--- src/rtl/fifo_wr_arbiter.sv ---
// Round-robin arbiter that merges num_req requesters onto one FIFO write port and tracks FIFO occupancy.
// Latency: grant is combinational; w_en/data_in follow one cycle after the transfer. Backpressure: no grants while full.
module fifo_wr_arbiter #(
    parameter int data_width = 4,
    parameter int num_req    = 4,
    parameter int mem_width  = 3
) (
    input  logic                          clk,
    input  logic                          rst,
    input  logic [num_req-1:0]            req,
    input  logic [num_req*data_width-1:0] req_data,
    output logic [num_req-1:0]            gnt,
    output logic                          w_en,
    output logic [data_width-1:0]         data_in,
    input  logic                          r_pop,
    output logic [1:0]                    count,
    output logic                          mem_full,
    output logic                          underflow_err
);
    localparam int IDX_W = (num_req > 1) ? $clog2(num_req) : 1;
    localparam logic [1:0] FULL_CNT = 2'(mem_width);
    localparam logic [IDX_W-1:0] LAST_RST = IDX_W'(num_req - 1);

    logic [IDX_W-1:0]      last_q, win;
    logic [1:0]            count_q, count_d;
    logic                  full_q, err_q, err_d;
    logic                  w_en_q;
    logic [data_width-1:0] data_q;
    logic                  xfer;
    int                    idx;

    // Search starts just after the last winner and wraps; the first active requester wins.
    always_comb begin
        gnt  = '0;
        win  = last_q;
        xfer = 1'b0;
        idx  = 0;
        if (!rst && !full_q) begin
            for (int k = 1; k <= num_req; k++) begin
                idx = (int'(last_q) + k) % num_req;
                if (!xfer && req[idx]) begin
                    xfer     = 1'b1;
                    gnt[idx] = 1'b1;
                    win      = IDX_W'(idx);
                end
            end
        end
    end

    always_comb begin
        count_d = count_q;
        err_d   = err_q;
        if (r_pop && count_q == 2'd0)
            err_d = 1'b1;
        if (xfer && !r_pop)
            count_d = count_q + 2'd1;
        else if (!xfer && r_pop && count_q != 2'd0)
            count_d = count_q - 2'd1;
    end

    always_ff @(posedge clk) begin
        if (rst) begin
            count_q <= '0;
            full_q  <= 1'b0;
            err_q   <= 1'b0;
            w_en_q  <= 1'b0;
            data_q  <= '0;
            last_q  <= LAST_RST;
        end else begin
            count_q <= count_d;
            full_q  <= (count_d == FULL_CNT);
            err_q   <= err_d;
            w_en_q  <= xfer;
            if (xfer) begin
                data_q <= req_data[int'(win)*data_width +: data_width];
                last_q <= win;
            end
        end
    end

    assign w_en          = w_en_q;
    assign data_in       = data_q;
    assign count         = count_q;
    assign mem_full      = full_q;
    assign underflow_err = err_q;
endmodule
--- config.mk ---
export PLATFORM = asap7
export DESIGN_NAME = fifo_wr_arbiter
export DESIGN_NICKNAME = d
export VERILOG_FILES = /design/src/rtl/fifo_wr_arbiter.sv
export SDC_FILE = /design/constraint.sdc
export NUM_CORES = 1
export LEC_CHECK = 0
export ABC_AREA = 1
export BUFFER_PORTS_ARGS = -buffer_cell BUFx2_ASAP7_75t_R
export CORE_UTILIZATION = 35
export CORNER = BC
export DETAILED_ROUTE_END_ITERATION = 6
export GPL_ROUTABILITY_DRIVEN = 0
export PLACE_DENSITY = 0.66
export SYNTH_ARGS = -nofsm -noshare
export SYNTH_HDL_FRONTEND = slang
export SYNTH_SLANG_ARGS = --single-unit
--- constraint.sdc ---
# times in ps, capacitances in fF
create_clock -name clk -period 260 [get_ports clk]
set_input_delay 0 -clock clk [delete_from_list [all_inputs] [get_ports clk]]
set_output_delay 0 -clock clk [all_outputs]
set_load 0.5 [all_outputs]
Word level (Yosys, flattened, before mapping). Index checks and enable logic that the tools add are counted.

Bits in registers: 11. Bits of input ports: 23. Output and inout bits: 13.

Add/subtract/negate cells: 6. Magnitude comparators: 8. Equality and inequality tests: 1. Shift operators: 1. Multiplexer cells: 43. Bitwise logic cells: 7. Reduce and logical (&&, ||, !) cells: 25.

Operator list (count): $mux 4 (8); $mux 1 (20); $lt 3x4->1 const B (4); $shiftx 16x5->4 (1); $mux 2 (7); $ge 3x1->1 const B (4); $logic_and 1x1->1 (12); $or 4x4->4 (3); $bmux 1 s2 (4); $demux 1 s2 (4); $reduce_or 2->1 (4); $logic_not 1->1 (7); $add 2x1->2 const B (3); $add 2x2->2 const B (2); $and 1x1->1 const A (4); $eq 2x2->1 const B (1); $logic_not 2->1 (1); $reduce_bool 2->1 (1); $sub 2x1->2 const B (1).

Logic depth before layout (Yosys ltp). Gate-level depths: netlist of the first run.

Word-level depth: 26. Gate-level depth with buffers: 13.

Worst setup path after synthesis of the first run. No wires, ideal clock.

Path kind: reg2reg. From: register last_q[1]. To: register data_q[1], in the netlist data_in[1]. Library setup time: 10.4 ps. Arrival: 220.5 ps. Required time: 249.6 ps. Path slack: 29.1 ps. Cell stages (with the launch flop): 12. Buffers on the path: 1. Clock period less this slack: 230.9 ps. Path through: DFFHQNx1 -> BUFx3 -> INVx2 -> OAI21x1 -> NAND2x2 -> INVx2 -> AOI21x1 -> NOR3x2 -> OAI21x1 -> NAND2x1 -> OAI21x1 -> OAI21x1.

Word-level cells in the longest chain between the ends: 19. Elaborated cells between the ends (all ways): 36. Those cells by class: add/sub: 4; shift: 1; mux: 25; reduce/logical: 6.

Ends and longest elaborated chain: start: declaration (RTL line 24) `logic [IDX_W-1:0] last_q, win;`; start signal: assignment (RTL line 76) `last_q <= win;`; $add 2x1->2 (RTL line 40) `idx = (int'(last_q) + k) % num_req;`; $bmux 1 s2 (RTL line 41) `if (!xfer && req[idx]) begin`; $mux 1 (not written as such) (2 in series) (RTL line 41); $mux 1 (RTL line 41); $mux 1 (RTL line 38) `if (!rst && !full_q) begin`; $logic_not 1->1 (RTL line 41); $logic_and 1x1->1 (RTL line 41); $mux 1 (RTL line 41); (+2 left out); $logic_and 1x1->1 (RTL line 41); $mux 1 (RTL line 41); $mux 1 (RTL line 38); $logic_not 1->1 (RTL line 41); $logic_and 1x1->1 (RTL line 41); $mux 2 (RTL line 41); $mux 2 (RTL line 38); $shiftx 16x5->4 (RTL line 75) `data_q <= req_data[int'(win)*data_width +: data_width];`; end signal: assignment (RTL line 75); end: declaration (RTL line 28) `logic [data_width-1:0] data_q;`.

Parallel ways exist; a longest one is shown, timed or not. The select of a mux whose other input is x is not followed. A chain may end at the register's enable or synchronous reset.

Worst setup path after layout of the first run.
From: register last_q[0]. To: register data_q[1], in the netlist data_in[1].

Same word-level chain as after synthesis.

==> results of run 1 <==
repair_timing:
action / in CTS / in global routing
setup buffers: 0 / 1
hold buffers: 16 / 2
endpoints found under the hold margin: 8 / 1
setup endpoints to repair: 0 / 4
kinds of logic (layout without fill, tap and decap cells):
logic type / Yosys count / in the layout / share of synthesized area [%]
AO/OA/AOI/OAI: 63 / 63 / 37.0
AND/OR/NAND/NOR: 63 / 63 / 34.7
buffers and inverters: 33 / 92 / 10.2
flip-flops: 11 / 11 / 16.4
XOR/XNOR: 2 / 2 / 1.64
worst min-delay path: stages:
cell	delay, ps
BUFx2	12
AND3x1	14
OA21x2	17
how the worst max path moves through the flow:
stage                    from    endpoint  slack, ps
floorplan           last_q[1]  data_in[1]         29
CTS                 last_q[0]  data_in[1]         10
global placement    last_q[0]  data_in[0]         14
detailed placement  last_q[0]  data_in[2]          8
finish              last_q[0]  data_in[1]         11
global route        last_q[0]  data_in[1]        0.9
layer usage:
layer  routed length, µm  vias to the layer above  share of wire (%)
M7                     0                        -                  0
M6                     0                        0                  0
M5                    28                        0                6.9
M4                    27                       27                6.7
M3                   199                       64                 49
M2                   150                      810                 37
M1                     -                      682                  -
state kept, by name, indices dropped and copies added (netlist names):
| signal | flops |
|---|---|
| count | 2 |
| data_in | 4 |
| last_q | 2 |
| mem_full | 1 |
| underflow_err | 1 |
| w_en | 1 |
cell usage in the layout, fill, tap and decap left out:
| master | count |
|---|---|
| AND2x2 | 5 |
| AND2x4 | 2 |
| AND3x1 | 8 |
| AND3x4 | 1 |
| AO21x1 | 3 |
| AO221x1 | 3 |
| AOI21x1 | 13 |
| AOI22x1 | 1 |
| BUFx2 | 57 |
| BUFx3 | 4 |
| BUFx6f | 3 |
| DFFHQNx1 | 11 |
| INVx1 | 22 |
| INVx2 | 5 |
| INVx3 | 1 |
| NAND2x1 | 15 |
| NAND2x2 | 5 |
| NAND3x1 | 1 |
| NOR2x1 | 20 |
| NOR2x2 | 2 |
| NOR3x1 | 2 |
| NOR3x2 | 2 |
| OA21x2 | 10 |
| OAI21x1 | 33 |
| XNOR2x2 | 1 |
| XOR2x2 | 1 |
per-stage QoR:
stage | instances | utilization (%)
after global placement | 262 | 43.8
after CTS | 282 | 46.5
final | 285 | 47.1
after floorplan | 172 | -
after global routing | 285 | 47.1
after detailed placement | 262 | 43.8
final cells by class:
class	instances	area (µm²)
Clock buffer	4	0.292
Fill cell	307	28.5
Inverter	28	1.33
Multi-Input combinational cell	128	14.3
Sequential cell	11	3.21
Tap cell	54	1.57
Timing Repair Buffer	60	4.65
report_power, final:
| group | leakage [µW] | switching [µW] | internal (µW) |
|---|---|---|---|
| sequential | 0.00171 | 8.62 | 94.8 |
| clock | 0.000174 | 21.4 | 20.4 |
| combinational | 0.0131 | 315 | 200 |
| total | 0.0149 | 345 | 316 |
==> impl_metrics.ini, run 1 <==
[global_routing]
grt_usage_pct = 5.74
grt_util_m2_pct = 11.3
use_m4_pct = 1.71
grt_pass1_wl_um = 667
grt_start_max_net_pins = 17
grt_pass1_vias = 1614
busiest_layer = M3
overflow = 0
grt_use_m3_pct = 11.9

[worst_hold_path]
hp-class = in2reg
holdPathEnd = underflow_err
hp-start = r_pop
hold_path_depth = 3

[clock_network]
clkSinkCount = 11
clock_latency_ps = 29
root_buffer = BUFx2
cts_tree = built
numCtsBuffers = 3
max-clock-path-buffers = 2
ctsResizeCount = 0
clkTransAtPathRegs_ps = 15
htreeDepth = 1

[logic_synthesis]
synth-async-reset-ratio_pct = 0
post-synth-top-count-cell = OAI21x1
synth_seq_cells = 11
synth_area_um2 = 19.5
yosysUniqueCellTypes = 27
yosys.area.top_type = OAI21x1
synthCells = 172
synthTopCellsByArea = OAI21x1 (20%), DFFHQNx1 (16%), NOR2x1 (9.0%)
synth_fp_nets = 195
avgSynthCellArea_um2 = 0.114
synth_top_cell_area_share_pct = 19.7
synth_common_cells = OAI21x1 (33), INVx1 (22), NOR2x1 (20)
ys_seq_area_share_pct = 16.4
yosysWarnings = 1
synth_ff_type = DFFHQNx1

[timing]
whs_ps = 1.55
hold_viol = 0
setup_viol = 0
timing.final.crit_share_pct = 95.9
fmax_ghz = 4.01
fin_crit_ps = 249
rsz0062_at_grt = false
tightest_slew_ps = 67.4
relSlewSlack_pct = 78.9
finalWorstSetupSlack_ps = 10.8
fin_skew_ps = 0.982
drv_slew = 0
tns_ps = 0

[setup_path]
timing.rr.start = last_q[0]
path_buf_inv = 3
path_common_cell = OAI21x1
critPathRequiredTime_ps = 282
setup.worst_path.end_class = register
path_max_fanout = 16
critPathTopFamily = compound AO/OA/AOI/OAI gates
cp_slowest_cell = DFFHQNx1
arrival_ps = 271
ff2ff_setup_slack_ps = 11
r2r-end = data_in[1]
worstPathCellList = BUFx6f -> NOR2x1 -> OAI21x1 -> NAND2x2 -> INVx2 -> OAI21x1 -> AOI21x1 -> OAI21x1 -> AND3x1 -> BUFx2 -> OAI21x1
crit_type = reg2reg
cp.depth = 11
cpPeakStageDelay_ps = 43
r2r_cells = 11
startpoint_type = register

[place]
dpl_cell_area_um2 = 23.6
hpwl_um = 331
numPortBuffers = 35
place_ws_ps = 8.27

[drt]
ant_nets = 0
vias_per_cell = 5.55
vias = 1583
remaining_drc_errors = 0
avgRoutedWirePerCell_um = 1.42
drt-initial-drc-count = 19
first_pass_iters = 2
routed_wl_um = 406

[floorplanning]
core-area_um2 = 53.9
io_pins = 36
die_x_um = 9.47
initial_core_util_pct = 36.2
chipHeight_um = 9.47
row_count = 27
dieArea_um2 = 89.6

[pwr]
p_total_uw = 661
power.density_nw_per_um2 = 26000
vdd_drop_max_v = 0.00427
power.leakage_uw = 0.0149

[final_layout]
antenna_cells = 0
nets = 255
stdcell_area_um2 = 25.4
drive_above_1_share_pct = 42.9
syn_to_final_growth_pct = 30.0

[run]
cap_violations = 0

[outcome]
status = complete, no violations
No activity file was read; power rests on OpenSTA's default activity.
==> run 2, diff against run 1 <==
- PLACE_DENSITY: 0.66 -> 0.68
- clock period: 260 -> 225 ps (I/O delays scaled with it)
==> impl_metrics.ini, run 2 (synthesis gave the netlist of run 1 again) <==
[outcome]
status = complete, but fails checks
violations = negative setup slack

[setup_path]
cpPeakStageDelay_ps = 44
critPathTopFamily = simple AND/OR/NAND/NOR gates
startpoint_type = register
critPathRequiredTime_ps = 225
crit_type = reg2out
arrival_ps = 238
cp_slowest_cell = DFFHQNx1
setup.worst_path.end_class = output pin
path_max_fanout = 6
worstPathCellList = BUFx6f -> XOR2x2 -> OAI21x1 -> NAND2x2 -> NOR2x2 -> NAND2x1 -> BUFx3 -> AOI22x1 -> OA21x2 -> BUFx2
path_buf_inv = 3

[drt]
wl_m3_um = 238
ant_nets = 0
remaining_drc_errors = 0
first_pass_iters = 4
avgRoutedWirePerCell_um = 1.41
vias = 1795
drt-initial-drc-count = 28
routed_wl_um = 456
vias_per_cell = 5.56
wl_m2_um = 155
wl_m4_um = 33

[clock_network]
clkSinkCount = 11
htreeDepth = 1
numCtsBuffers = 3
clkTransAtPathRegs_ps = 15
cts_tree = built
max-clock-path-buffers = 2
root_buffer = BUFx2
clock_latency_ps = 29

[timing]
drv_slew = 0
fmax_ghz = 4.21
setup_viol = 11
fin_crit_ps = 238
hold_viol = 0
rsz0062_at_grt = true
fin_skew_ps = 1.39
tightest_slew_ps = 46.8
whs_ps = 2.77
timing.final.crit_share_pct = 106
relSlewSlack_pct = 85.4
finalWorstSetupSlack_ps = -12.5
tns_ps = -118

[final_layout]
mostFrequentLayoutCells = BUFx2 (54), BUFx3 (40), OAI21x1 (33)
antenna_cells = 0
nets = 293
fill_cells = 293
seqCellArea_um2 = 3.22
final_common_cell = BUFx2
drive_above_1_share_pct = 53.2
syn_to_final_growth_pct = 50.6
multi_input_area_um2 = 14.7
largest_reg_flops = 4

[global_routing]
grt_usage_pct = 6.63
overflow = 0
grt_pass1_wl_um = 766
grt_pass1_vias = 1826
grt_start_max_net_pins = 10

[floorplanning]
core-area_um2 = 53.9
dieArea_um2 = 89.6
initial_core_util_pct = 36.2
io_pins = 36
die_x_um = 9.47
row_count = 27
chipHeight_um = 9.47

[pwr]
power.leakage_uw = 0.0189
power.density_nw_per_um2 = 32800
vdd_drop_max_v = 0.00542

[place]
hpwl_um = 349
numPortBuffers = 35

[run]
cap_violations = 0

[worst_hold_path]
hp-class = in2reg
## run 2: where the power goes
part | switching [µW] | internal (µW)
Clock | 24.9 | 23.6
Combinational | 412 | 384
Sequential | 11.9 | 110
## run 2: worst min-delay path, cell delays in order
cell and delay [ps]:
BUFx2 10, BUFx2 15, BUFx2 14, NOR2x1 6
## run 2: per-stage QoR
stage / worst slack [ps] / power [µW] / area [µm²] / util [%] / instances
floorplan: -5.01 / 627 / 19.6 / - / 172
global placement: -6.09 / 805 / 26.0 / 48.1 / 287
detailed placement: -8.14 / 808 / 26.0 / 48.1 / 287
CTS: -11.7 / 945 / 29.1 / 53.9 / 321
global route: -20.4 / 999 / 29.4 / 54.5 / 323
finish: -12.5 / 966 / 29.4 / 54.5 / 323
## run 2: what timing repair did
action | CTS | global route
setup buffers | 12 | 1
hold buffers | 17 | 1
cloned | 1 | 0
gates resized for setup | 11 | 2
endpoints found under the hold margin | 8 | 1
endpoints found under the setup margin | 8 | 14
pin swaps | 11 | 12
## run 2: layout make-up
type / instances / share of cell area [%]
inverters: 28 / 4.51
repair buffers: 98 / 28.3
clock buffers: 4 / 0.992
flip-flops and latches: 11 / 11.0
well taps: 54 / 5.35
multi-input cells: 128 / 49.9
## run 2: routing by layer
layer	share of wire, %	global-route usage (%)	vias to the layer above
M1	-	-	759
M2	34	12.7	908
M5	6.1	3.00	0
M4	7.2	1.48	31
M6	0	0	0
M7	0	0	-
M3	52	14.7	97
## run 2: path summary, 6_finish.rpt
| check | cells past startpoint | end | start | slack [ps] |
|---|---|---|---|---|
| max | 10 | gnt[3] | last_q[0] | -13 |
| min | 4 | count[1] | rst | 3 |
| max reg2reg | 12 | data_in[2] | last_q[0] | -12 |
| min reg2reg | 3 | data_in[2] | data_in[2] | 46 |
==> run 3, diff against run 2 <==
- SKIP_LAST_GASP: unset -> 1
==> impl_metrics.ini, run 3 (synthesis gave the netlist of run 1 again) <==
[outcome]
status = complete, but fails checks
violations = negative setup slack

[drt]
drt-initial-drc-count = 27
vias = 1789
vias_per_cell = 5.52
avgRoutedWirePerCell_um = 1.42
routed_wl_um = 459
first_pass_iters = 4
remaining_drc_errors = 0
ant_nets = 0

[timing]
timing.final.crit_share_pct = 106
tightest_slew_ps = 46.7
hold_viol = 0
drv_slew = 0
fin_crit_ps = 238
relSlewSlack_pct = 85.4
tns_ps = -119
fin_skew_ps = 1.42
whs_ps = 2.78
fmax_ghz = 4.21
setup_viol = 11
rsz0062_at_grt = true
finalWorstSetupSlack_ps = -12.7

[global_routing]
overflow = 0
grt_start_max_net_pins = 10
grt_pass1_wl_um = 766
grt_usage_pct = 6.63
grt_pass1_vias = 1826

[clock_network]
numCtsBuffers = 3
clkTransAtPathRegs_ps = 15
root_buffer = BUFx2
clock_latency_ps = 29
htreeDepth = 1
clkSinkCount = 11
max-clock-path-buffers = 2
cts_tree = built

[setup_path]
crit_type = reg2out
r2r_cells = 12
path_max_fanout = 6
cp_slowest_cell = DFFHQNx1
critPathTopFamily = simple AND/OR/NAND/NOR gates
worstPathCellList = BUFx6f -> XOR2x2 -> OAI21x1 -> NAND2x2 -> NOR2x2 -> NAND2x1 -> BUFx3 -> AOI22x1 -> OA21x2 -> BUFx2
startpoint_type = register
cpPeakStageDelay_ps = 44
cp-startpoint = last_q[0]
critPathRequiredTime_ps = 225
setup.worst_path.end_class = output pin
arrival_ps = 238
path_buf_inv = 3
timing.rr.start = last_q[0]
cp.depth = 10

[pwr]
switching_share_pct = 46.5
power_switching_uw = 448
power.leakage_uw = 0.0188
combPwrFrac_pct = 82.3
sequentialPowerShare_pct = 12.7
vdd_drop_max_v = 0.00539
power.density_nw_per_um2 = 32800
p_clk_share_pct = 5.0
intPower_uw = 516

[floorplanning]
die_x_um = 9.47
io_pins = 36
chipHeight_um = 9.47
core-area_um2 = 53.9
initial_core_util_pct = 36.2
dieArea_um2 = 89.6
row_count = 27

[place]
hpwl_um = 349
dpl_cell_area_um2 = 26.0
place_ws_ps = -8.14
numPortBuffers = 35

[final_layout]
mostFrequentLayoutCells = BUFx2 (57), BUFx3 (38), OAI21x1 (33)
syn_to_final_growth_pct = 50.6
drive_above_1_share_pct = 53.3
antenna_cells = 0
largest_reg_flops = 4
stdcell_area_um2 = 29.4
final_common_cell = BUFx2
nets = 294

[worst_hold_path]
hold_path_depth = 4
hp-class = in2reg
hp-start = rst

[run]
cap_violations = 0
==> run 3: changes by cell type in the layout (fill, tap and decap cells not counted), sizes merged <==
cell,delta
BUF,+1
==> run 3: worst paths after layout <==
check	endpoint	slack (ps)
setup / recovery	gnt[3]	-13
hold / removal	count[1]	3
setup reg to reg	data_in[2]	-12
hold reg to reg	data_in[2]	46
==> run 3: worst reg2reg max path, stage delays in order (launching register included) <==
cell,delay (ps)
DFFHQNx1,44
BUFx6f,18
XOR2x2,28
BUFx6f,14
BUFx6f,12
OAI21x1,9
NAND2x1,15
AOI21x1,20
NOR3x2,26
OAI21x1,14
NAND2x1,12
OAI21x1,9
OAI21x1,9
==> run 3: cell type report <==
cell class | count | area [µm²]
fillers | 295 | 24.5
multi-input cells | 128 | 14.6
repair buffers | 99 | 8.35
flip-flops and latches | 11 | 3.22
well taps | 54 | 1.57
inverters | 28 | 1.33
clock buffers | 4 | 0.292
==> run 3: power by group through the flow <==
stage | Sequential, µW | Clock, µW | Combinational (µW)
after floorplan | 123 | 0 | 504
after global placement | 124 | 0 | 681
after detailed placement | 124 | 0 | 684
after CTS | 122 | 49.1 | 771
after global routing | 123 | 52.2 | 822
final | 122 | 48.2 | 793
==> run 3: per-layer routing <==
metal | up-vias | global-route usage, % | wire [µm]
M4 | 29 | 1.48 | 32
M2 | 914 | 12.7 | 157
M3 | 85 | 14.7 | 240
M1 | 761 | - | -
M5 | 0 | 3.00 | 29
M7 | - | 0 | 0
M6 | 0 | 0 | 0
==> run 3: timing repair <==
action / 4_1_cts / 5_1_grt
pin swaps: 11 / 8
endpoints found under the hold margin: 8 / 1
hold buffers: 17 / 1
endpoints found under the setup margin: 8 / 14
gates cloned: 1 / 0
setup buffers: 12 / 2
resized for setup: 8 / 1
==> run 3: per-stage QoR <==
step           std cells  util [%]  total power [µW]
6_report             324      54.5               964
4_1_cts              321      53.8               942
2_1_floorplan        172         -               627
5_1_grt              324      54.5               997
3_3_place_gp         287      48.1               805
3_5_place_dp         287      48.1               808
